This design was run with a modified .lib file in place of the original IHP SG13G2 PDK's. Gate delays, capacitances and power were changed (see the excerpt below), so these are not the results of the original IHP SG13G2. The PDK's .lef, .gds and wire RC files are unchanged.

**config.mk**
```make
export PLATFORM = ihp-sg13g2
export DESIGN_NAME = fetch_ctrl_flat
export DESIGN_NICKNAME = d
export VERILOG_FILES = /design/src/rtl/fetch_ctrl_if.sv /design/src/rtl/fetch_ctrl.sv /design/src/flat_wrapper.sv
export SDC_FILE = /design/constraint.sdc
export NUM_CORES = 1
export LEC_CHECK = 0
export BUFFER_PORTS_ARGS = -buffer_cell sg13g2_buf_2
export CAP_MARGIN = 20
export CORE_MARGIN = 24
export CORE_UTILIZATION = 58
export CTS_CLUSTER_DIAMETER = 80
export CTS_CLUSTER_SIZE = 8
export DETAILED_ROUTE_END_ITERATION = 8
export LIB_FILES = /design/modified/sg13g2_stdcell_typ_1p20V_25C.lib
export PLACE_DENSITY_LB_ADDON = 0.12
export SLEW_MARGIN = 20
export SYNTH_ARGS = -nofsm -noshare
export SYNTH_HDL_FRONTEND = slang
export SYNTH_SLANG_ARGS = --single-unit
```
**constraint.sdc**
```tcl
create_clock -name clk -period 7.55 [get_ports clk]
set_input_delay 1.51 -clock clk [delete_from_list [all_inputs] [get_ports clk]]
set_output_delay 1.51 -clock clk [all_outputs]
set_load 0.005 [all_outputs]
```
**src/rtl/fetch_ctrl_if.sv**
```systemverilog
// Signal bundle between the fetch/decode/execute pipeline and the fetch controller.
// The pipeline side drives decode/MDU status; the controller returns PC and stall controls.
interface fetch_ctrl_if;
    logic [31:0] pc_f;
    logic [31:0] pc_d;
    logic        d_br;
    logic        d_br_taken;
    logic [15:0] d_imm16;
    logic        d_j;
    logic [25:0] d_index;
    logic        d_jr;
    logic [31:0] d_rs;
    logic        d_hazard;
    logic        d_use_md;
    logic        mdu_start;
    logic        mdu_is_div;
    logic [31:0] next_pc;
    logic        fetch_en;
    logic        d_en;
    logic        e_flush;
    logic        mdu_busy;
    logic [31:0] stall_cnt;

    modport master (
        output pc_f, pc_d, d_br, d_br_taken, d_imm16, d_j, d_index, d_jr, d_rs,
               d_hazard, d_use_md, mdu_start, mdu_is_div,
        input  next_pc, fetch_en, d_en, e_flush, mdu_busy, stall_cnt
    );

    modport slave (
        input  pc_f, pc_d, d_br, d_br_taken, d_imm16, d_j, d_index, d_jr, d_rs,
               d_hazard, d_use_md, mdu_start, mdu_is_div,
        output next_pc, fetch_en, d_en, e_flush, mdu_busy, stall_cnt
    );
endinterface

```
**src/rtl/fetch_ctrl.sv**
```systemverilog
// Fetch controller: next-PC selection with a single delay slot, pipeline stall
// generation, multiply/divide busy countdown and a saturating stall-cycle counter.
module fetch_ctrl (
    input  logic        clk,
    input  logic        reset,
    fetch_ctrl_if.slave bus
);

    typedef enum logic {
        IDLE,
        BUSY
    } mdu_state_t;

    localparam logic [3:0] MULT_CYCLES = 4'd5;
    localparam logic [3:0] DIV_CYCLES  = 4'd10;

    mdu_state_t  state_q;
    mdu_state_t  state_n;
    logic [3:0]  count_q;
    logic [3:0]  count_n;
    logic [31:0] stall_cnt_q;

    logic        mdu_busy;
    logic        stall;
    logic [31:0] seq_pc;
    logic [31:0] br_target;
    logic [31:0] j_target;
    logic [31:0] br_offset;

    // Redirect targets are computed every cycle; the delay slot (pc_f) is never squashed.
    always_comb begin
        seq_pc    = bus.pc_f + 32'd4;
        br_offset = {{14{bus.d_imm16[15]}}, bus.d_imm16, 2'b00};
        br_target = bus.pc_d + 32'd4 + br_offset;
        j_target  = {bus.pc_d[31:28], bus.d_index, 2'b00};
    end

    always_comb begin
        bus.next_pc = seq_pc;
        if (bus.d_jr) begin
            bus.next_pc = bus.d_rs;
        end else if (bus.d_j) begin
            bus.next_pc = j_target;
        end else if (bus.d_br && bus.d_br_taken) begin
            bus.next_pc = br_target;
        end
    end

    always_ff @(posedge clk) begin
        if (reset) begin
            state_q <= IDLE;
            count_q <= 4'd0;
        end else begin
            state_q <= state_n;
            count_q <= count_n;
        end
    end

    // A start request while already counting is deliberately dropped, not queued.
    always_comb begin
        state_n = state_q;
        count_n = count_q;
        case (state_q)
            IDLE: begin
                if (bus.mdu_start) begin
                    count_n = bus.mdu_is_div ? DIV_CYCLES : MULT_CYCLES;
                    state_n = BUSY;
                end
            end
            BUSY: begin
                if (count_q <= 4'd1) begin
                    count_n = 4'd0;
                    state_n = IDLE;
                end else begin
                    count_n = count_q - 4'd1;
                end
            end
            default: begin
                count_n = 4'd0;
                state_n = IDLE;
            end
        endcase
    end

    always_comb begin
        mdu_busy     = (count_q != 4'd0);
        stall        = ~reset & (bus.d_hazard | (bus.d_use_md & (mdu_busy | bus.mdu_start)));
        bus.mdu_busy = mdu_busy;
        bus.fetch_en = ~stall;
        bus.d_en     = ~stall;
        bus.e_flush  = stall;
    end

    always_ff @(posedge clk) begin
        if (reset) begin
            stall_cnt_q <= 32'd0;
        end else if (stall && (stall_cnt_q != 32'hFFFF_FFFF)) begin
            stall_cnt_q <= stall_cnt_q + 32'd1;
        end
    end

    assign bus.stall_cnt = stall_cnt_q;

endmodule

```
**src/flat_wrapper.sv**
```systemverilog
// flat-port wrapper written by rule: the top's interface ports become plain ports
module fetch_ctrl_flat 
  (clk, reset, bus_pc_f, bus_pc_d, bus_d_br, bus_d_br_taken, bus_d_imm16, bus_d_j, bus_d_index, bus_d_jr, bus_d_rs, bus_d_hazard, bus_d_use_md, bus_mdu_start, bus_mdu_is_div, bus_next_pc, bus_fetch_en, bus_d_en, bus_e_flush, bus_mdu_busy, bus_stall_cnt);
  fetch_ctrl_if bus_i ();
  input  logic clk;
  input  logic reset;
  input wire logic [$bits(bus_i.pc_f)-1:0] bus_pc_f;
  input wire logic [$bits(bus_i.pc_d)-1:0] bus_pc_d;
  input wire logic [$bits(bus_i.d_br)-1:0] bus_d_br;
  input wire logic [$bits(bus_i.d_br_taken)-1:0] bus_d_br_taken;
  input wire logic [$bits(bus_i.d_imm16)-1:0] bus_d_imm16;
  input wire logic [$bits(bus_i.d_j)-1:0] bus_d_j;
  input wire logic [$bits(bus_i.d_index)-1:0] bus_d_index;
  input wire logic [$bits(bus_i.d_jr)-1:0] bus_d_jr;
  input wire logic [$bits(bus_i.d_rs)-1:0] bus_d_rs;
  input wire logic [$bits(bus_i.d_hazard)-1:0] bus_d_hazard;
  input wire logic [$bits(bus_i.d_use_md)-1:0] bus_d_use_md;
  input wire logic [$bits(bus_i.mdu_start)-1:0] bus_mdu_start;
  input wire logic [$bits(bus_i.mdu_is_div)-1:0] bus_mdu_is_div;
  output wire logic [$bits(bus_i.next_pc)-1:0] bus_next_pc;
  output wire logic [$bits(bus_i.fetch_en)-1:0] bus_fetch_en;
  output wire logic [$bits(bus_i.d_en)-1:0] bus_d_en;
  output wire logic [$bits(bus_i.e_flush)-1:0] bus_e_flush;
  output wire logic [$bits(bus_i.mdu_busy)-1:0] bus_mdu_busy;
  output wire logic [$bits(bus_i.stall_cnt)-1:0] bus_stall_cnt;
  assign bus_i.pc_f = bus_pc_f;
  assign bus_i.pc_d = bus_pc_d;
  assign bus_i.d_br = bus_d_br;
  assign bus_i.d_br_taken = bus_d_br_taken;
  assign bus_i.d_imm16 = bus_d_imm16;
  assign bus_i.d_j = bus_d_j;
  assign bus_i.d_index = bus_d_index;
  assign bus_i.d_jr = bus_d_jr;
  assign bus_i.d_rs = bus_d_rs;
  assign bus_i.d_hazard = bus_d_hazard;
  assign bus_i.d_use_md = bus_d_use_md;
  assign bus_i.mdu_start = bus_mdu_start;
  assign bus_i.mdu_is_div = bus_mdu_is_div;
  assign bus_next_pc = bus_i.next_pc;
  assign bus_fetch_en = bus_i.fetch_en;
  assign bus_d_en = bus_i.d_en;
  assign bus_e_flush = bus_i.e_flush;
  assign bus_mdu_busy = bus_i.mdu_busy;
  assign bus_stall_cnt = bus_i.stall_cnt;
  fetch_ctrl u_core (.clk(clk), .reset(reset), .bus(bus_i));
endmodule
```
**ihp-sg13g2_excerpts/config.mk**
```make
# From ihp-sg13g2/config.mk (excerpt)
# A value set with ?= is a default, which the design's own settings replace.
export DONT_USE_CELLS += \
sg13g2_lgcp_1 \
sg13g2_sighold \
sg13g2_slgcp_1 \
sg13g2_dfrbp_2
export CORE_MARGIN ?= 17.5
export PLACE_DENSITY ?= 0.65
export MIN_ROUTING_LAYER    ?= Metal2
export MAX_ROUTING_LAYER    ?= Metal5
```
**ihp-sg13g2_excerpts/tech.lef**
```lef
# From ihp-sg13g2/lef/sg13g2_tech.lef (excerpt)
LAYER Metal1
  TYPE ROUTING ;
  DIRECTION HORIZONTAL ;
  PITCH 0.42 ;
  WIDTH 0.16 ;
END Metal1
LAYER Metal2
  TYPE ROUTING ;
  DIRECTION VERTICAL ;
  PITCH 0.48 ;
  WIDTH 0.20 ;
END Metal2
LAYER Metal3
  TYPE ROUTING ;
  DIRECTION HORIZONTAL ;
  PITCH 0.42 ;
  WIDTH 0.20 ;
END Metal3
LAYER Metal4
  TYPE ROUTING ;
  DIRECTION VERTICAL ;
  PITCH 0.48 ;
  WIDTH 0.20 ;
END Metal4
LAYER Metal5
  TYPE ROUTING ;
  DIRECTION HORIZONTAL ;
  PITCH 0.42 ;
  WIDTH 0.20 ;
END Metal5
# From ihp-sg13g2/lef/sg13g2_stdcell.lef (excerpt)
SITE CoreSite
  CLASS CORE ;
  SIZE 0.48 BY 3.78 ;
END CoreSite
```
**ihp-sg13g2_excerpts/setRC.tcl**
```tcl
# From ihp-sg13g2/setRC.tcl (excerpt)
# kohm/um and pF/um, for estimates until the routed wires are extracted.
set_layer_rc -layer Metal2 -resistance 2.53519E-03 -capacitance 1.69121E-04
set_layer_rc -layer Metal3 -resistance 1.54329E-03 -capacitance 1.82832E-04
set_layer_rc -layer Metal4 -resistance 6.31424E-04 -capacitance 1.66454E-04
set_layer_rc -layer Metal5 -resistance 6.84051E-04 -capacitance 8.57431E-05
set_wire_rc -signal -resistance 2.07259E-03 -capacitance 1.73072E-04
set_wire_rc -clock -resistance 2.48603E-03 -capacitance 1.44812E-04
```
**ihp-sg13g2_excerpts/modified/cells.lib**
```liberty
/* modified .lib (not the original values) */
/* Excerpt of the modified library that the flow read. Cells: for some kinds of gate, the type with
   the most instances after synthesis of the first run. It also covers part of the worst setup path
   after synthesis of the first run. Some of that path's arcs have their delay table, with only the
   index points near the path's slews and loads. Of an arc's conditions, only those that set its
   delay on the path are kept. Further tables are examples, with their first few index points only.
   Other cells, attributes and tables are omitted. */
/* /design/modified/sg13g2_stdcell_typ_1p20V_25C.lib (modified) */
library (sg13g2_stdcell_typ_1p20V_25C) {
  delay_model : table_lookup;
  capacitive_load_unit (1,pf);
  leakage_power_unit : "1pW";
  time_unit : "1ns";
  voltage_unit : "1V";
  nom_voltage : 1.2;
  power_lut_template (POWER_7x7ds1) {
    variable_1 : input_transition_time;
    variable_2 : total_output_net_capacitance;
  }
  lu_table_template (TIMING_DELAY_7x7ds1) {
    variable_1 : input_net_transition;
    variable_2 : total_output_net_capacitance;
  }
  power_lut_template (passive_POWER_7x1ds1) {
    variable_1 : input_transition_time;
  }
  cell (sg13g2_a21oi_1) {
    area : 9.072;
    cell_leakage_power : 84.713;
    pin (Y) {
      direction : "output";
      function : "!((A1*A2)+B1)";
      max_capacitance : 0.3;
    }
    pin (A1) {
      direction : "input";
      capacitance : 0.00253169;
    }
    pin (A2) {
      direction : "input";
      capacitance : 0.00256157;
    }
    pin (B1) {
      direction : "input";
      capacitance : 0.00241776;
    }
  }
  cell (sg13g2_a221oi_1) {
    area : 14.5152;
    pin (Y) {
      direction : "output";
      function : "!((A1*A2)+(B1*B2)+C1)";
      max_capacitance : 0.3;
      timing () {
        related_pin : "B2";
        timing_sense : negative_unate;
        timing_type : combinational;
        when : "(A1 * !A2 * B1 * !C1)";
        cell_rise (TIMING_DELAY_7x7ds1) {
          index_1 ("0.0186, 0.0966");
          index_2 ("0.001, 0.0234");
          values ( \
            "0.171738, 0.49104", \
            "0.218027, 0.540144" \
          );
        }
      }
    }
    pin (A1) {
      direction : "input";
      capacitance : 0.0024919;
    }
    pin (A2) {
      direction : "input";
      capacitance : 0.00252207;
    }
    pin (B1) {
      direction : "input";
      capacitance : 0.00245661;
    }
    pin (B2) {
      direction : "input";
      capacitance : 0.0025373;
    }
    pin (C1) {
      direction : "input";
      capacitance : 0.00239896;
    }
  }
  cell (sg13g2_and2_1) {
    area : 9.072;
    cell_leakage_power : 191.278;
    pin (X) {
      direction : "output";
      function : "(A*B)";
      max_capacitance : 0.3;
      timing () {
        related_pin : "B";
        timing_sense : positive_unate;
        timing_type : combinational;
        cell_rise (TIMING_DELAY_7x7ds1) {
          index_1 ("0.0966, 0.174, 0.3294");
          index_2 ("0.001, 0.0234");
          values ( \
            "0.138424, 0.233123", \
            "0.16709, 0.263418", \
            "0.208439, 0.3082" \
          );
        }
      }
    }
    pin (A) {
      direction : "input";
      capacitance : 0.00205947;
    }
    pin (B) {
      direction : "input";
      capacitance : 0.00205426;
    }
  }
  cell (sg13g2_buf_1) {
    area : 7.2576;
    cell_leakage_power : 156.65;
    pin (X) {
      direction : "output";
      function : "A";
      max_capacitance : 0.3;
    }
    pin (A) {
      direction : "input";
      capacitance : 0.00172018;
    }
  }
  cell (sg13g2_buf_8) {
    area : 23.5872;
    pin (X) {
      direction : "output";
      function : "A";
      max_capacitance : 2.4;
      timing () {
        related_pin : "A";
        timing_sense : positive_unate;
        timing_type : combinational;
        cell_rise (TIMING_DELAY_7x7ds1) {
          index_1 ("0.0186, 0.0966, 0.174");
          index_2 ("0.001, 0.1872");
          values ( \
            "0.0709554, 0.163463", \
            "0.118972, 0.212973", \
            "0.150211, 0.246705" \
          );
        }
      }
    }
    pin (A) {
      direction : "input";
      capacitance : 0.00650999;
    }
  }
  cell (sg13g2_dfrbpq_1) {
    area : 48.9888;
    cell_leakage_power : 347.151;
    pin (Q) {
      direction : "output";
      function : "IQ";
      max_capacitance : 0.3;
      timing () {
        related_pin : "CLK";
        timing_sense : non_unate;
        timing_type : rising_edge;
        cell_rise (TIMING_DELAY_7x7ds1) {
          index_1 ("0.0186, 0.0966");
          index_2 ("0.001, 0.0234");
          values ( \
            "0.273546, 0.387723", \
            "0.339295, 0.454479" \
          );
        }
      }
    }
    pin (CLK) {
      direction : "input";
      capacitance : 0.00246502;
      internal_power () {
        rise_power (passive_POWER_7x1ds1) {
          index_1 ("0.0186, 0.0966");
          values ( \
            "0.00894791, 0.00863501" \
          );
        }
      }
    }
    pin (D) {
      direction : "input";
      capacitance : 0.00126346;
    }
    pin (RESET_B) {
      direction : "input";
      capacitance : 0.00452713;
    }
    ff (IQ,IQN) {
      clear : "RESET_B'";
      clocked_on : "CLK";
      next_state : "D";
    }
  }
  cell (sg13g2_inv_1) {
    area : 5.4432;
    cell_leakage_power : 61.1131;
    pin (Y) {
      direction : "output";
      function : "!(A)";
      max_capacitance : 0.3;
      timing () {
        related_pin : "A";
        timing_sense : negative_unate;
        timing_type : combinational;
        cell_rise (TIMING_DELAY_7x7ds1) {
          index_1 ("0.0186, 0.0966, 0.174");
          index_2 ("0.001, 0.0234");
          values ( \
            "0.0217986, 0.0899907", \
            "0.0422234, 0.135022", \
            "0.0524269, 0.170692" \
          );
        }
      }
    }
    pin (A) {
      direction : "input";
      capacitance : 0.00192119;
    }
  }
  cell (sg13g2_mux2_1) {
    area : 18.144;
    cell_leakage_power : 315.314;
    pin (X) {
      direction : "output";
      function : "(!S*A0)+(S*A1)";
      max_capacitance : 0.3;
      timing () {
        related_pin : "S";
        timing_sense : negative_unate;
        timing_type : combinational;
        when : "(A0 * !A1)";
        cell_fall (TIMING_DELAY_7x7ds1) {
          index_1 ("0.0186, 0.0966, 0.174");
          index_2 ("0.001, 0.0234");
          values ( \
            "0.164942, 0.243574", \
            "0.20467, 0.283216", \
            "0.229987, 0.308392" \
          );
        }
      }
    }
    pin (A0) {
      direction : "input";
      capacitance : 0.00239127;
    }
    pin (A1) {
      direction : "input";
      capacitance : 0.00248076;
    }
    pin (S) {
      direction : "input";
      capacitance : 0.00434327;
    }
  }
  cell (sg13g2_nand2_1) {
    area : 7.2576;
    cell_leakage_power : 110.494;
    pin (Y) {
      direction : "output";
      function : "!(A*B)";
      max_capacitance : 0.3;
      timing () {
        related_pin : "A";
        timing_sense : negative_unate;
        timing_type : combinational;
        cell_rise (TIMING_DELAY_7x7ds1) {
          index_1 ("0.0186, 0.0966, 0.174");
          index_2 ("0.001, 0.0234");
          values ( \
            "0.0270344, 0.103364", \
            "0.0520097, 0.15412", \
            "0.0644734, 0.194337" \
          );
        }
      }
    }
    pin (A) {
      direction : "input";
      capacitance : 0.00279935;
    }
    pin (B) {
      direction : "input";
      capacitance : 0.00288878;
    }
  }
  cell (sg13g2_nor2_1) {
    area : 7.2576;
    cell_leakage_power : 68.8265;
    pin (Y) {
      direction : "output";
      function : "!(A+B)";
      max_capacitance : 0.3;
      timing () {
        related_pin : "A";
        timing_sense : negative_unate;
        timing_type : combinational;
        cell_rise (TIMING_DELAY_7x7ds1) {
          index_1 ("0.0186, 0.0966");
          index_2 ("0.001, 0.0234, 0.039");
          values ( \
            "0.0440453, 0.181563, 0.275831", \
            "0.0688911, 0.214242, 0.308827" \
          );
        }
      }
      internal_power () {
        related_pin : "B";
        rise_power (POWER_7x7ds1) {
          index_1 ("0.0186, 0.0966, 0.174");
          index_2 ("0.001, 0.0234");
          values ( \
            "0.00165321, 0.00196243", \
            "0.00159147, 0.00177497", \
            "0.00170552, 0.0017586" \
          );
        }
      }
    }
    pin (A) {
      direction : "input";
      capacitance : 0.00209807;
    }
    pin (B) {
      direction : "input";
      capacitance : 0.00201415;
    }
  }
  cell (sg13g2_o21ai_1) {
    area : 9.072;
    cell_leakage_power : 87.3816;
    pin (Y) {
      direction : "output";
      function : "!((A1+A2)*B1)";
      max_capacitance : 0.3;
      timing () {
        related_pin : "A2";
        timing_sense : negative_unate;
        timing_type : combinational;
        cell_rise (TIMING_DELAY_7x7ds1) {
          index_1 ("0.0186, 0.0966, 0.174");
          index_2 ("0.001, 0.0234");
          values ( \
            "0.0602383, 0.222855", \
            "0.0905343, 0.259552", \
            "0.111798, 0.295399" \
          );
        }
      }
    }
    pin (A1) {
      direction : "input";
      capacitance : 0.00293325;
    }
    pin (A2) {
      direction : "input";
      capacitance : 0.00290632;
    }
    pin (B1) {
      direction : "input";
      capacitance : 0.00279238;
    }
  }
  cell (sg13g2_or2_1) {
    area : 9.072;
    cell_leakage_power : 99.9586;
    pin (X) {
      direction : "output";
      function : "(A+B)";
      max_capacitance : 0.3;
      timing () {
        related_pin : "A";
        timing_sense : positive_unate;
        timing_type : combinational;
        cell_rise (TIMING_DELAY_7x7ds1) {
          index_1 ("0.0186, 0.0966");
          index_2 ("0.001, 0.0234");
          values ( \
            "0.0907504, 0.196969", \
            "0.150584, 0.257645" \
          );
        }
      }
    }
    pin (A) {
      direction : "input";
      capacitance : 0.00212313;
    }
    pin (B) {
      direction : "input";
      capacitance : 0.00197552;
    }
  }
  cell (sg13g2_tiehi) {
    area : 7.2576;
    cell_leakage_power : 63.292;
    pin (L_HI) {
      direction : "output";
      function : "1";
    }
  }
  cell (sg13g2_xnor2_1) {
    area : 14.5152;
    cell_leakage_power : 212.296;
    pin (Y) {
      direction : "output";
      function : "!(A^B)";
      max_capacitance : 0.3;
      internal_power () {
        related_pin : "B";
        rise_power (POWER_7x7ds1) {
          index_1 ("0.0186, 0.0966");
          index_2 ("0.001, 0.0234");
          values ( \
            "0.0046137, 0.00459453", \
            "0.00441813, 0.00450957" \
          );
        }
      }
    }
    pin (A) {
      direction : "input";
      capacitance : 0.00573423;
    }
    pin (B) {
      direction : "input";
      capacitance : 0.00519008;
    }
  }
  cell (sg13g2_xor2_1) {
    area : 14.5152;
    pin (X) {
      direction : "output";
      function : "(A^B)";
      max_capacitance : 0.3;
      timing () {
        related_pin : "B";
        timing_sense : positive_unate;
        timing_type : combinational;
        when : "!A";
        cell_rise (TIMING_DELAY_7x7ds1) {
          index_1 ("0.0186, 0.0966");
          index_2 ("0.001, 0.0234, 0.039");
          values ( \
            "0.0800989, 0.217581, 0.312672", \
            "0.113608, 0.253415, 0.349311" \
          );
        }
      }
    }
    pin (A) {
      direction : "input";
      capacitance : 0.00586018;
    }
    pin (B) {
      direction : "input";
      capacitance : 0.00523832;
    }
  }
}
```
The following results are with the modified .lib, not the original.
### Yosys cells after proc, flatten, opt, wreduce, memory -nomap -nowiden

Cells that the tools add are included.
W data, S select, Z words.

| storage, ports and cells | value |
|---|---|
| register bits | 37 |
| bits in latches | 0 |
| memory bits (writable) | 0 |
| ROM bits | 0 |
| input bits | 148 |
| output and inout bits | 68 |
| logic and storage cells | 31 |
| memories kept | 0 |

| operators by class | value |
|---|---|
| add/subtract/negate cells | 5 |
| multiply operators | 0 |
| div/mod/pow operators | 0 |
| order comparisons | 1 |
| eq/ne operators | 2 |
| shifts and indexed selects | 0 |
| mux-type cells | 10 |
| bitwise logic cells | 7 |
| reduce and logical (&&, ||, !) cells | 3 |

Operator list:

| cell | count |
|---|---|
| $mux W32 | 3 |
| $add A32 B3 Y32 const B | 2 |
| $add A32 B1 Y32 const B | 1 |
| $add A32 B32 Y32 | 1 |
| $ne A32 B32 Y1 const B | 1 |
| $mux W4 | 3 |
| $pmux W4 S2 | 1 |
| $le A4 B1 Y1 const B | 1 |
| $reduce_bool A4 Y1 | 1 |
| $sub A4 B1 Y4 const B | 1 |
| $not A1 Y1 | 3 |
| $and A1 B1 Y1 | 2 |
| $logic_and A1 B1 Y1 | 2 |
| $mux W1 | 2 |
| $ne A2 B2 Y1 const B | 1 |
| $or A1 B1 Y1 | 2 |
| $pmux W1 S2 | 1 |

### Logic depth before layout (Yosys ltp)

Gate-level depths: netlist of the first run.

| depth | value |
|---|---|
| depth after elaboration | 6 |
| mapped depth | 14 |
| depth with buffers taken out | 10 |

### Worst setup path before layout of the first run

Ideal clock, no wire load.

| path | value |
|---|---|
| kind | input-to-output |
| start point | input bus_pc_d[13] |
| end point | output bus_next_pc[30] |
| arrival | 3.743 ns |
| required time | 6.040 ns |
| path slack | 2.297 ns |
| cell stages on the path | 13 |
| cells stage by stage | buf_8 > xor2_1 > mux2_1 > a221oi_1 > and2_1 > a221oi_1 > buf_4 > o21ai_1 > buf_8 > and4_1 > mux2_1 > a221oi_1 > a22oi_1 |

| on the way | value |
|---|---|
| longest elaborated chain between the ends | 5 |

RTL lines:

| element | line | RTL |
|---|---|---|
| from (decl) | flat_wrapper.sv:8 | `input wire logic [$bits(bus_i.pc_d)-1:0] bus_pc_d;` |
| $add A32 B3 Y32 | fetch_ctrl.sv:34 | `br_target = bus.pc_d + 32'd4 + br_offset;` |
| $add A32 B32 Y32 | fetch_ctrl.sv:34 |  |
| $mux W32 | fetch_ctrl.sv:44 | `end else if (bus.d_br && bus.d_br_taken) begin` |
| $mux W32 | fetch_ctrl.sv:42 | `end else if (bus.d_j) begin` |
| $mux W32 | fetch_ctrl.sv:40 | `if (bus.d_jr) begin` |
| to (decl) | flat_wrapper.sv:20 | `output wire logic [$bits(bus_i.next_pc)-1:0] bus_next_pc;` |

No other way between the ends.

### Worst setup path after layout of the first run

| path | value |
|---|---|
| start point | input bus_d_imm16[0] |
| end point | output bus_next_pc[30] |

| on the way | value |
|---|---|
| longest elaborated chain between the ends | 4 |

RTL lines:

| element | line | RTL |
|---|---|---|
| from (decl) | flat_wrapper.sv:11 | `input wire logic [$bits(bus_i.d_imm16)-1:0] bus_d_imm16;` |
| $add A32 B32 Y32 | fetch_ctrl.sv:34 |  |
| $mux W32 | fetch_ctrl.sv:44 |  |
| $mux W32 | fetch_ctrl.sv:42 |  |
| $mux W32 | fetch_ctrl.sv:40 |  |

No other way between the ends.

### Use of the excerpt's cells after synthesis of the first run

Cells by type:

| library cell | count | total area (um2) |
|---|---|---|
| nor2_1 | 100 | 725.8 |
| buf_1 | 75 | 544.3 |
| o21ai_1 | 67 | 607.8 |
| nand2_1 | 63 | 457.2 |
| xnor2_1 | 60 | 870.9 |
| a21oi_1 | 52 | 471.7 |
| xor2_1 | 49 | 711.2 |
| dfrbpq_1 | 37 | 1812.6 |
| inv_1 | 36 | 196.0 |
| and2_1 | 25 | 226.8 |
| a221oi_1 | 21 | 304.8 |
| mux2_1 | 11 | 199.6 |
| or2_1 | 7 | 63.5 |
| buf_8 | 5 | 117.9 |
| tiehi | 1 | 7.3 |
| other types (15) | 190 | 1995.0 |
| all cells | 799 | 9312.5 |

### Slew, load and delay along the worst setup path after synthesis of the first run

Ideal clock, no wire load.

| launch | value |
|---|---|
| kind | input-to-output |
| input arrival | 1.5100 ns |

Arc by arc:

| library cell | timing arc | edges | input slew (ns) | output load (pF) | arc delay (ns) | arrival at the output (ns) |
|---|---|---|---|---|---|---|
| buf_8 | A -> X | rise -> rise | 0.0000 | 0.0238 | 0.0708 | 1.5808 |
| xor2_1 | B -> X | rise -> rise | 0.0312 | 0.0148 | 0.1702 | 1.7510 |
| mux2_1 | S -> X | rise -> fall | 0.1594 | 0.0048 | 0.2385 | 1.9895 |
| a221oi_1 | A2 -> Y | fall -> rise | 0.0489 | 0.0071 | 0.2952 | 2.2847 |
| and2_1 | B -> X | rise -> rise | 0.2521 | 0.0026 | 0.1948 | 2.4795 |
| a221oi_1 | B2 -> Y | rise -> fall | 0.0423 | 0.0027 | 0.1062 | 2.5857 |
| buf_4 | A -> X | fall -> fall | 0.1444 | 0.0135 | 0.1576 | 2.7433 |
| o21ai_1 | A2 -> Y | fall -> rise | 0.0386 | 0.0066 | 0.1092 | 2.8525 |
| buf_8 | A -> X | rise -> rise | 0.1066 | 0.0207 | 0.1330 | 2.9855 |
| and4_1 | A -> X | rise -> rise | 0.0355 | 0.0074 | 0.1961 | 3.1816 |
| mux2_1 | S -> X | rise -> fall | 0.0773 | 0.0025 | 0.2000 | 3.3816 |
| a221oi_1 | B2 -> Y | fall -> rise | 0.0415 | 0.0026 | 0.2080 | 3.5896 |
| a22oi_1 | B2 -> Y | rise -> fall | 0.1650 | 0.0050 | 0.1531 | 3.7427 |

| at the end point | value |
|---|---|
| arrival | 3.7427 ns |
| required time | 6.0400 ns |
| path slack | 2.2973 ns |

The following results are with the modified .lib, not the original.
==> results by group, run 1 <==
Detailed routing
  – Vias: 5945
  – Initial drt markers: 403
  – Remaining DRCs: 0
  – First drt pass iteration count: 5
  – Aggregate routed wire length: between 20 and 30 mm
  – Vias per cell: 5.91
  – Avg WL per Cell: 25.1 µm
  – Final ANT Viol Nets: 0

Job
  – Max-Cap Viols: 0

Clocking
  – Clock Latency Late Sink: about 0.28 ns
  – Max H-tree Level: 3
  – Hold buffer count at CTS: 0
  – Num CTS Buffers: 9
  – Setup Buffers After CTS: 0
  – CTS tree: built
  – Clk sinks: 37
  – CTS Buffer Depth: 2
  – CTS root buffer: buf_4
  – CTS resizes: 0
  – Reg clk slew, reported paths: ~0.05 ns

Floorplan
  – Starting Density: 0.610
  – Die H: ~170 µm
  – Die width: approximately 170 µm
  – Core area: between 15000 and 20000 µm²
  – FP Rows: 32
  – Die area: approximately 31000 µm²
  – N_taps: 0
  – Ports: 216

Yosys
  – Syn. warnings: 1
  – Simple-gate portion of the synthesized area: 0.318
  – Synthesized flop and latch total: 37
  – Main combinational cell family by area after synthesis: simple AND/OR/NAND/NOR gates
  – Gate count after technology mapping: about 800
  – Synth cell types: 30
  – Complex-gate fraction of the synthesized area: 0.191
  – Avg Inst Size Synth: between 10 and 15 µm²
  – Seq/Total Area, Yosys: 0.195
  – Cell area after synthesis: 9310 µm²
  – Xor and xnor area share after synthesis: 0.170
  – Mux contribution to synthesized area: 0.0214

STA
  – Setup TNS: 0 ns
  – Final hold violation count: 0
  – Skew final: 0.00566 ns
  – Final setup margin: approximately 1.4 ns
  – Worst slew pin tran: just under 1 ns
  – Max Fclk: between 0.15 and 0.2 GHz
  – Fin. max-slew vios: 0
  – Setup violations, final: 0
  – Max-fanout violation count: 0
  – Slew margin rel.: 0.607
  – RSZ-0062 raised after global routing: no
  – Post-route clock period utilization: 0.815
  – Post-layout minimum cycle time: around 6.2 ns

Final layout
  – Most common cell after layout, fill and taps aside: buf_2
  – Fillers: a little under 800
  – Post-layout nets: around 1200
  – ANT cells: 0
  – Final cell count without fillers: 1006
  – Most frequent cells in the layout: buf_2, nor2_1, o21ai_1, nand2_1, xnor2_1
  – Area occupied by multi-input gates: 6520 µm²
  – Reg area: 1810 µm²
  – Area Overhead vs Synth: 19.9%
  – Share of layout cells above drive strength 1: 0.227

Power
  – Pleak: 344 nW
  – Worst vdd ir: roughly 0.0009 V
  – Pwr Total: about 0.44 mW
  – Pwr Density: just under 40 nW/µm²

Worst hold path
  – Hold WC Path Type: flip-flop to flip-flop

Placed design
  – I/O Buffers: 215
  – Placed cells: 994
  – RePlAce Congestion: approximately 0.65
  – Setup WS pre-CTS: roughly 1.3 ns
  – HPWL after DPL: 22.1 mm

Run status
  – Status: completed

Global route
  – Grt total ovfl: 0
  – Largest net degree at the start of global routing: 9
  – Vias in the first global route: 5846
  – Global-route wire length before repair: 38.9 mm
  – Antenna violations before repair: 0
  – Tot GR Track Use: 0.109

Worst setup path
  – Crit-path max FO: 6
  – Worst endpoint required time: between 6 and 7 ns
  – Startpoint type of the worst setup path: input port
  – Critical path class: input port to output port
  – Worst Path Arrival: between 4 and 5 ns
  – Endpoint class of the critical path: output port
-- sequential cells by signal, summed over array words and instances, names as in the netlist --
name and flops:
u_core.bus.stall_cnt 32, u_core.state_q 1, u_core.count_q 4
-- area by class of cell --
type                       instances  share of cell area
multi-input combinational        635               0.584
timing repair buffer             249               0.197
sequential                        37               0.162
tie                               37              0.0240
inverter                          36              0.0175
clock buffer                      12              0.0156
-- synth_stat cells --
library cell | instances | area (µm²)
a221oi_1 | 21 | 305
a21oi_2 | 1 | 14.5
nand4_1 | 18 | 196
a21o_1 | 12 | 152
buf_2 | 6 | 54.4
nor4_1 | 11 | 120
nand2b_1 | 20 | 181
inv_1 | 36 | 196
nor2_1 | 100 | 726
mux2_1 | 11 | 200
a22oi_1 | 21 | 228
dfrbpq_1 | 37 | 1810
o21ai_1 | 67 | 608
nand2_1 | 63 | 457
or2_1 | 7 | 63.5
xor2_1 | 49 | 711
buf_8 | 5 | 118
and3_1 | 13 | 165
or3_1 | 3 | 38.1
tiehi | 1 | 7.26
nand3b_1 | 7 | 88.9
buf_4 | 4 | 58.1
buf_1 | 75 | 544
and4_1 | 5 | 72.6
a21oi_1 | 52 | 472
nand3_1 | 23 | 209
and2_1 | 25 | 227
nor2b_1 | 19 | 172
xnor2_1 | 60 | 871
nor3_1 | 27 | 245
-- routing by layer --
layer   global-route usage  wire length, µm
Metal2               0.276            12900
Metal3               0.170            11500
Metal4                   0              868
Metal5                   0                0
-- critical path: stages --
cell and delay [ns]:
buf_2 0.09, o21ai_1 0.09, a221oi_1 0.51, o21ai_1 0.19, a221oi_1 0.36, a221oi_1 0.40, o21ai_1 0.37, and4_1 0.33
mux2_1 0.22, a221oi_1 0.24, a22oi_1 0.18, buf_2 0.16
-- path summary, 6_finish.rpt --
check / startpoint / end / slack (ns) / depth (start not counted)
worst max-delay path: bus_d_imm16[0] / bus_next_pc[30] / 1.40 / 12
worst min-delay path: u_core.bus.stall_cnt[5] / u_core.bus.stall_cnt[5] / 0.52 / 2
worst max register to register: u_core.bus.stall_cnt[12] / u_core.bus.stall_cnt[14] / 4.84 / 11
worst min register to register: u_core.bus.stall_cnt[5] / u_core.bus.stall_cnt[5] / 0.52 / 2
-- kinds of logic (layout without fill, tap and decap cells) --
family | after synthesis | in the layout
other | 1 | 37
DFF | 37 | 37
AOI/OAI and AO/OA | 174 | 174
and+or+nand+nor | 341 | 341
muxes | 11 | 11
buffers and inverters | 126 | 297
xor gates and xnor gates | 109 | 109
-- power by group --
part / switching, mW / internal, mW
Combinational: 0.0850 / 0.0546
Sequential: 0.00237 / 0.217
Clock: 0.0403 / 0.0369
-- per-stage QoR --
step / util / area, µm² / hold slack [ns]
2_1_floorplan: - / 9570 / 0.474
3_3_place_gp: 0.720 / 11000 / 0.488
3_5_place_dp: 0.720 / 11000 / 0.487
4_1_cts: 0.732 / 11200 / 0.515
5_1_grt: 0.732 / 11200 / 0.550
6_report: 0.732 / 11200 / 0.521
No activity file was read; power rests on OpenSTA's default activity.
==> inputs of run 2 (changes only) <==
Settings changed: CORE_UTILIZATION 58 to 48.
Clock period 7.55 ns to 5.24 ns, I/O delays scaled along.
The following results are with the modified .lib, not the original.
==> run 2 against run 1 <==
Worst hold slack got worse by 0.019 ns. Combinational power rose by 45%. Register-to-register slack lost 2.1 ns. Critical path type unchanged. Critical path depth stayed put. Design area grew 1.4%.
==> results by group, run 2 (synthesis results as in run 1) <==
Run status
  – Status: completed

Final layout
  – Area Overhead vs Synth: 21.6%
  – Most frequent cells in the layout: buf_2, nor2_1, o21ai_1, nand2_1, xnor2_1
  – Fin util: 0.598 (-0.134)
  – ANT cells: 0 (unchanged)
  – Share of layout cells above drive strength 1: 0.225 (-0.00125)
  – Number of flip-flops in the largest register: 32 (unchanged)
  – Post-layout nets: 1163 (+0.87%)
  – Design Area, Final: 11300 µm² (+1.4%)
  – Most common cell after layout, fill and taps aside: buf_2

STA
  – Post-route clock period utilization: 0.926
  – Skew final: 0.00320 ns (-0.00247 ns)
  – Final hold violation count: 0 (unchanged)
  – Max-fanout violation count: 0 (unchanged)
  – RSZ-0062 raised after global routing: no
  – Worst slew pin tran: 0.453 ns (-0.532 ns)
  – Setup violations, final: 0 (unchanged)
  – Setup TNS: 0 ns (unchanged)
  – Fin. max-slew vios: 0 (unchanged)
  – Max Fclk: 0.206 GHz
  – Post-layout minimum cycle time: between 4 and 5 ns
  – Slew margin rel.: 0.819 (+0.212)

Detailed routing
  – First drt pass iteration count: 4 (-1)
  – Initial drt markers: 317 (-21%)
  – Vias: 5676 (-4.5%)
  – Avg WL per Cell: 24.8 µm (-1.3%)
  – Aggregate routed wire length: 25.2 mm (-0.36%)
  – Vias per cell: 5.59 (-5.5%)
  – Remaining DRCs: 0 (unchanged)
  – Final ANT Viol Nets: 0 (unchanged)

Clocking
  – CTS tree: built
  – Max H-tree Level: 3 (unchanged)
  – Num CTS Buffers: 9 (unchanged)
  – Hold buffer count at CTS: 0 (unchanged)
  – CTS resizes: 0 (unchanged)
  – Reg clk slew, reported paths: 0.03 ns (-0.02 ns)
  – Clk sinks: 37 (unchanged)
  – CTS root buffer: buf_8
  – Setup Buffers After CTS: 0 (unchanged)
  – CTS Buffer Depth: 2 (unchanged)
  – Clock Latency Late Sink: 0.21 ns (-0.07 ns)

Placed design
  – RePlAce Congestion: 0.626 (-4.2%)
  – Placed cell area: 11000 µm² (+0.26%)
  – I/O Buffers: 215 (unchanged)
  – HPWL after DPL: 22.0 mm (-0.55%)

Power
  – Worst vdd ir: 0.000761 V (-14%)
  – Pleak: 562 nW (+64%)
  – Pwr Density: 60.0 nW/µm² (+54%)

Worst setup path
  – Crit-path max FO: 8 (+2)
  – Worst reg-to-reg path cell count: 11 (unchanged)
  – Critical path class: input port to output port
  – Worst endpoint required time: 4.19 ns (-1.85 ns)
  – Worst reg-to-reg setup slack: 2.71 ns (-2.13 ns)
  – Worst Path Arrival: 3.80 ns (-0.84 ns)
  – Startpoint type of the worst setup path: input port
  – Endpoint class of the critical path: output port

Global route
  – Grt total ovfl: 0 (unchanged)
  – Vias in the first global route: 5802 (-0.75%)
  – Antenna violations before repair: 0 (unchanged)
  – Global-route wire length before repair: 38.4 mm (-1.3%)
  – Largest net degree at the start of global routing: 9 (unchanged)
  – Tot GR Track Use: 0.0935 (-0.0152)

Floorplan
  – Die width: 187 µm (+7.2%)
  – Die H: 187 µm (+7.2%)
  – Die area: 35100 µm² (+15%)
  – Core area: 18900 µm² (+24%)
  – FP Rows: 36 (+13%)
  – Ports: 216 (unchanged)
  – Starting Density: 0.492 (-0.118)
  – N_taps: 0 (unchanged)

Job
  – Max-Cap Viols: 0 (unchanged)

Worst hold path
  – Hold Path Cell Cnt: 2 (unchanged)
  – Hold WC Path Type: flip-flop to flip-flop
run 2: changes by cell type in the layout (fill, tap and decap cells not counted), sizes merged:
cell | before | now
buf | 261 | 271
run 2: final timing paths:
check | from | to
hold / removal | u_core.bus.stall_cnt[11] | u_core.bus.stall_cnt[11]
setup reg to reg | u_core.bus.stall_cnt[12] | u_core.bus.stall_cnt[28]
hold reg to reg | u_core.bus.stall_cnt[11] | u_core.bus.stall_cnt[11]
setup / recovery | bus_pc_d[13] | bus_next_pc[30]
run 2: routing by layer:
| layer | track usage | wire, µm | vias to the layer above |
|---|---|---|---|
| Metal5 | 0 | 0 | - |
| Metal4 | 0.000748 | 495 | 0 |
| Metal3 | 0.166 | 12500 | 103 |
| Metal2 | 0.212 | 12200 | 2467 |
| Metal1 | - | - | 3106 |
run 2: per-stage QoR:
step	total power, mW	setup slack, ns	hold slack [ns]	cells
2_1_floorplan	0.447	0.911	0.474	835
3_3_place_gp	0.518	0.409	0.497	998
3_5_place_dp	0.520	0.335	0.496	998
4_1_cts	0.681	0.327	0.510	1010
5_1_grt	0.723	0.0684	0.554	1016
6_report	0.679	0.388	0.501	1016
run 2: cell type report:
cell class                 instances  area [µm²]
sequential                        37        1810
multi-input combinational        635        6520
fill                            1168        7620
inverter                          36         196
clock buffer                      12         256
tie                               37         269
timing repair buffer             259        2270
run 2: critical path, cell delays in order:
cell and delay (ns):
buf_2 0.12, xor2_1 0.22, mux2_1 0.26, a221oi_1 0.38
and2_1 0.22, a221oi_1 0.17, o21ai_1 0.33, and4_1 0.32
mux2_1 0.21, a221oi_1 0.23, a22oi_1 0.15, buf_2 0.16
run 2: where the power goes:
group | internal [mW] | total [mW] | switching [mW]
sequential | 0.314 | 0.317 | 0.00341
clock | 0.0933 | 0.159 | 0.0652
combinational | 0.0800 | 0.203 | 0.123
==> inputs of run 3 (changes only) <==
Settings changed: GPL_TIMING_DRIVEN from default to 0, PLACE_DENSITY from default to 0.8, PLACE_DENSITY_LB_ADDON 0.12 to default, RECOVER_POWER from default to 25.
The following results are with the modified .lib, not the original.
==> run 3 against run 2 <==
Sequential power hardly changed. Sequential share of layout area fell by 0.26 points. Die area stayed put. Critical endpoint unchanged. Maximum frequency decreased by 1.0%. Power is 1.1% higher. Clock-buffer cell count stayed put. Non-clock buffer count increased by 26.
==> results by group, run 3 (synthesis results as in run 1) <==
Floorplan
  – Starting Density: 0.492 (unchanged)
  – N_taps: 0 (unchanged)
  – Die area: 35100 µm² (unchanged)
  – Core area: 18900 µm² (unchanged)
  – Die H: 187 µm (unchanged)
  – Die width: 187 µm (unchanged)
  – FP Rows: 36 (unchanged)
  – Ports: 216 (unchanged)

STA
  – Fin. max-slew vios: 0 (unchanged)
  – RSZ-0062 raised after global routing: no
  – Slew margin rel.: 0.857 (+0.0373)
  – Setup violations, final: 0 (unchanged)
  – Final hold violation count: 0 (unchanged)
  – Max Fclk: 0.204 GHz (-1.0%)
  – Setup TNS: 0 ns (unchanged)
  – Worst slew pin tran: 0.359 ns (-0.0936 ns)
  – Post-layout minimum cycle time: 4.90 ns (+0.0503 ns)
  – Max-fanout violation count: 0 (unchanged)
  – Hold slack: 0.515 ns (+0.0135 ns)
  – Skew final: 0.00144 ns (-0.00175 ns)
  – Post-route clock period utilization: 0.936 (+0.00960)

Worst setup path
  – Critical path class: input port to output port
  – Worst Path Arrival: 3.85 ns (+0.05 ns)
  – Reg-to-reg startpoint: u_core.bus.stall_cnt[12]
  – Endpoint class of the critical path: output port
  – R2r endpoint: u_core.bus.stall_cnt[14]
  – Worst endpoint required time: 4.19 ns (about the same)
  – Startpoint type of the worst setup path: input port
  – Worst reg-to-reg path cell count: 15 (+4)
  – Crit-path max FO: 8 (unchanged)
  – Worst reg-to-reg setup slack: 2.21 ns (-0.50 ns)

Worst hold path
  – Hold_sp: u_core.bus.stall_cnt[26]
  – Hold Path Cell Cnt: 2 (unchanged)
  – Hold WC Path Type: flip-flop to flip-flop
  – Hold Path Sink: u_core.bus.stall_cnt[26]

Clocking
  – CTS resizes: 0 (unchanged)
  – Max H-tree Level: 3 (unchanged)
  – CTS tree: built
  – Hold buffer count at CTS: 0 (unchanged)
  – Reg clk slew, reported paths: 0.03 ns (about the same)
  – CTS Buffer Depth: 2 (unchanged)
  – Clock Latency Late Sink: 0.21 ns (about the same)
  – Num CTS Buffers: 9 (unchanged)
  – Clk sinks: 37 (unchanged)
  – Setup Buffers After CTS: 0 (unchanged)
  – CTS root buffer: buf_8

Detailed routing
  – First drt pass iteration count: 5 (+1)
  – Aggregate routed wire length: 26.1 mm (+3.7%)
  – Initial drt markers: 365 (+15%)
  – Vias: 5962 (+5.0%)
  – Avg WL per Cell: 25.1 µm (+1.1%)
  – Remaining DRCs: 0 (unchanged)
  – Final ANT Viol Nets: 0 (unchanged)
  – Vias per cell: 5.72 (+2.4%)

Final layout
  – Area occupied by multi-input gates: 6520 µm² (unchanged)
  – Post-layout nets: 1189 (+2.2%)
  – Number of flip-flops in the largest register: 32 (unchanged)
  – Most frequent cells in the layout: buf_2, buf_1, nor2_1, o21ai_1, nand2_1
  – Share of layout cells above drive strength 1: 0.169 (-0.0565)
  – Area Overhead vs Synth: 23.6%
  – Most common cell after layout, fill and taps aside: buf_2
  – ANT cells: 0 (unchanged)
  – Reg area: 1810 µm² (unchanged)
  – Fillers: 1181 (+1.1%)

Job
  – Max-Cap Viols: 0 (unchanged)

Power
  – Pwr Density: 59.6 nW/µm² (-0.58%)
  – Pleak: 547 nW (-2.8%)
  – Worst vdd ir: 0.00123 V (+62%)

Run status
  – Status: completed

Global route
  – Antenna violations before repair: 0 (unchanged)
  – Vias in the first global route: 5818 (+0.28%)
  – Largest net degree at the start of global routing: 9 (unchanged)
  – Global-route wire length before repair: 39.2 mm (+2.1%)
  – Grt total ovfl: 0 (unchanged)
  – Tot GR Track Use: 0.0960 (+0.00246)

Placed design
  – RePlAce Congestion: 0.615 (-1.7%)
  – HPWL after DPL: 22.7 mm (+3.0%)
  – I/O Buffers: 169 (-21%)
run 3: cell count changes in the layout (fill, tap and decap cells not counted), sizes merged:
| cell | change |
|---|---|
| buf | +26 |
run 3: metal layers:
metal   vias up  routed length [µm]  track usage
Metal1     3160                   -            -
Metal2     2653               12900        0.228
Metal3      149               12400        0.163
Metal4        0                 759            0
Metal5        -                   0            0
run 3: worst max path at each step:
stage / startpoint / end / depth (start not counted)
floorplan: bus_pc_d[13] / bus_next_pc[30] / 13
global placement: bus_d_imm16[0] / bus_next_pc[30] / 15
detailed placement: bus_pc_d[8] / bus_next_pc[30] / 15
CTS: bus_pc_d[8] / bus_next_pc[30] / 15
global route: bus_pc_d[8] / bus_next_pc[30] / 15
finish: bus_pc_d[8] / bus_next_pc[30] / 15
run 3: cell type report:
type	count	share of cell area
clock buffers	12	0.0222
plain buffers	90	0.0673
tie cells	37	0.0233
flip-flops and latches	37	0.157
multi-input cells	635	0.566
inverters	36	0.0170
repair buffers	195	0.146
run 3: worst max-delay path, stage by stage:
cell,delay [ns]
buf_2,0.07
buf_1,0.17
nand2_1,0.17
xor2_1,0.13
or3_1,0.22
a221oi_1,0.37
a221oi_1,0.24
buf_4,0.19
o21ai_1,0.12
buf_8,0.14
and4_1,0.23
mux2_1,0.22
a221oi_1,0.23
a22oi_1,0.14
buf_2,0.15
run 3: report_power, final:
group          internal (mW)  switching, mW
Combinational         0.0817          0.127
Clock                 0.0934         0.0689
Sequential             0.314        0.00139
run 3: per-stage QoR:
stage | power (mW) | std cells | utilization | cell area (µm²) | setup WS [ns]
after global routing | 0.725 | 1042 | 0.608 | 11500 | 0.127
after detailed placement | 0.524 | 1030 | 0.596 | 11300 | 0.342
after floorplan | 0.447 | 835 | - | 9570 | 0.911
final | 0.686 | 1042 | 0.608 | 11500 | 0.337
after CTS | 0.687 | 1042 | 0.610 | 11600 | 0.337
after global placement | 0.517 | 1004 | 0.586 | 11100 | 0.425
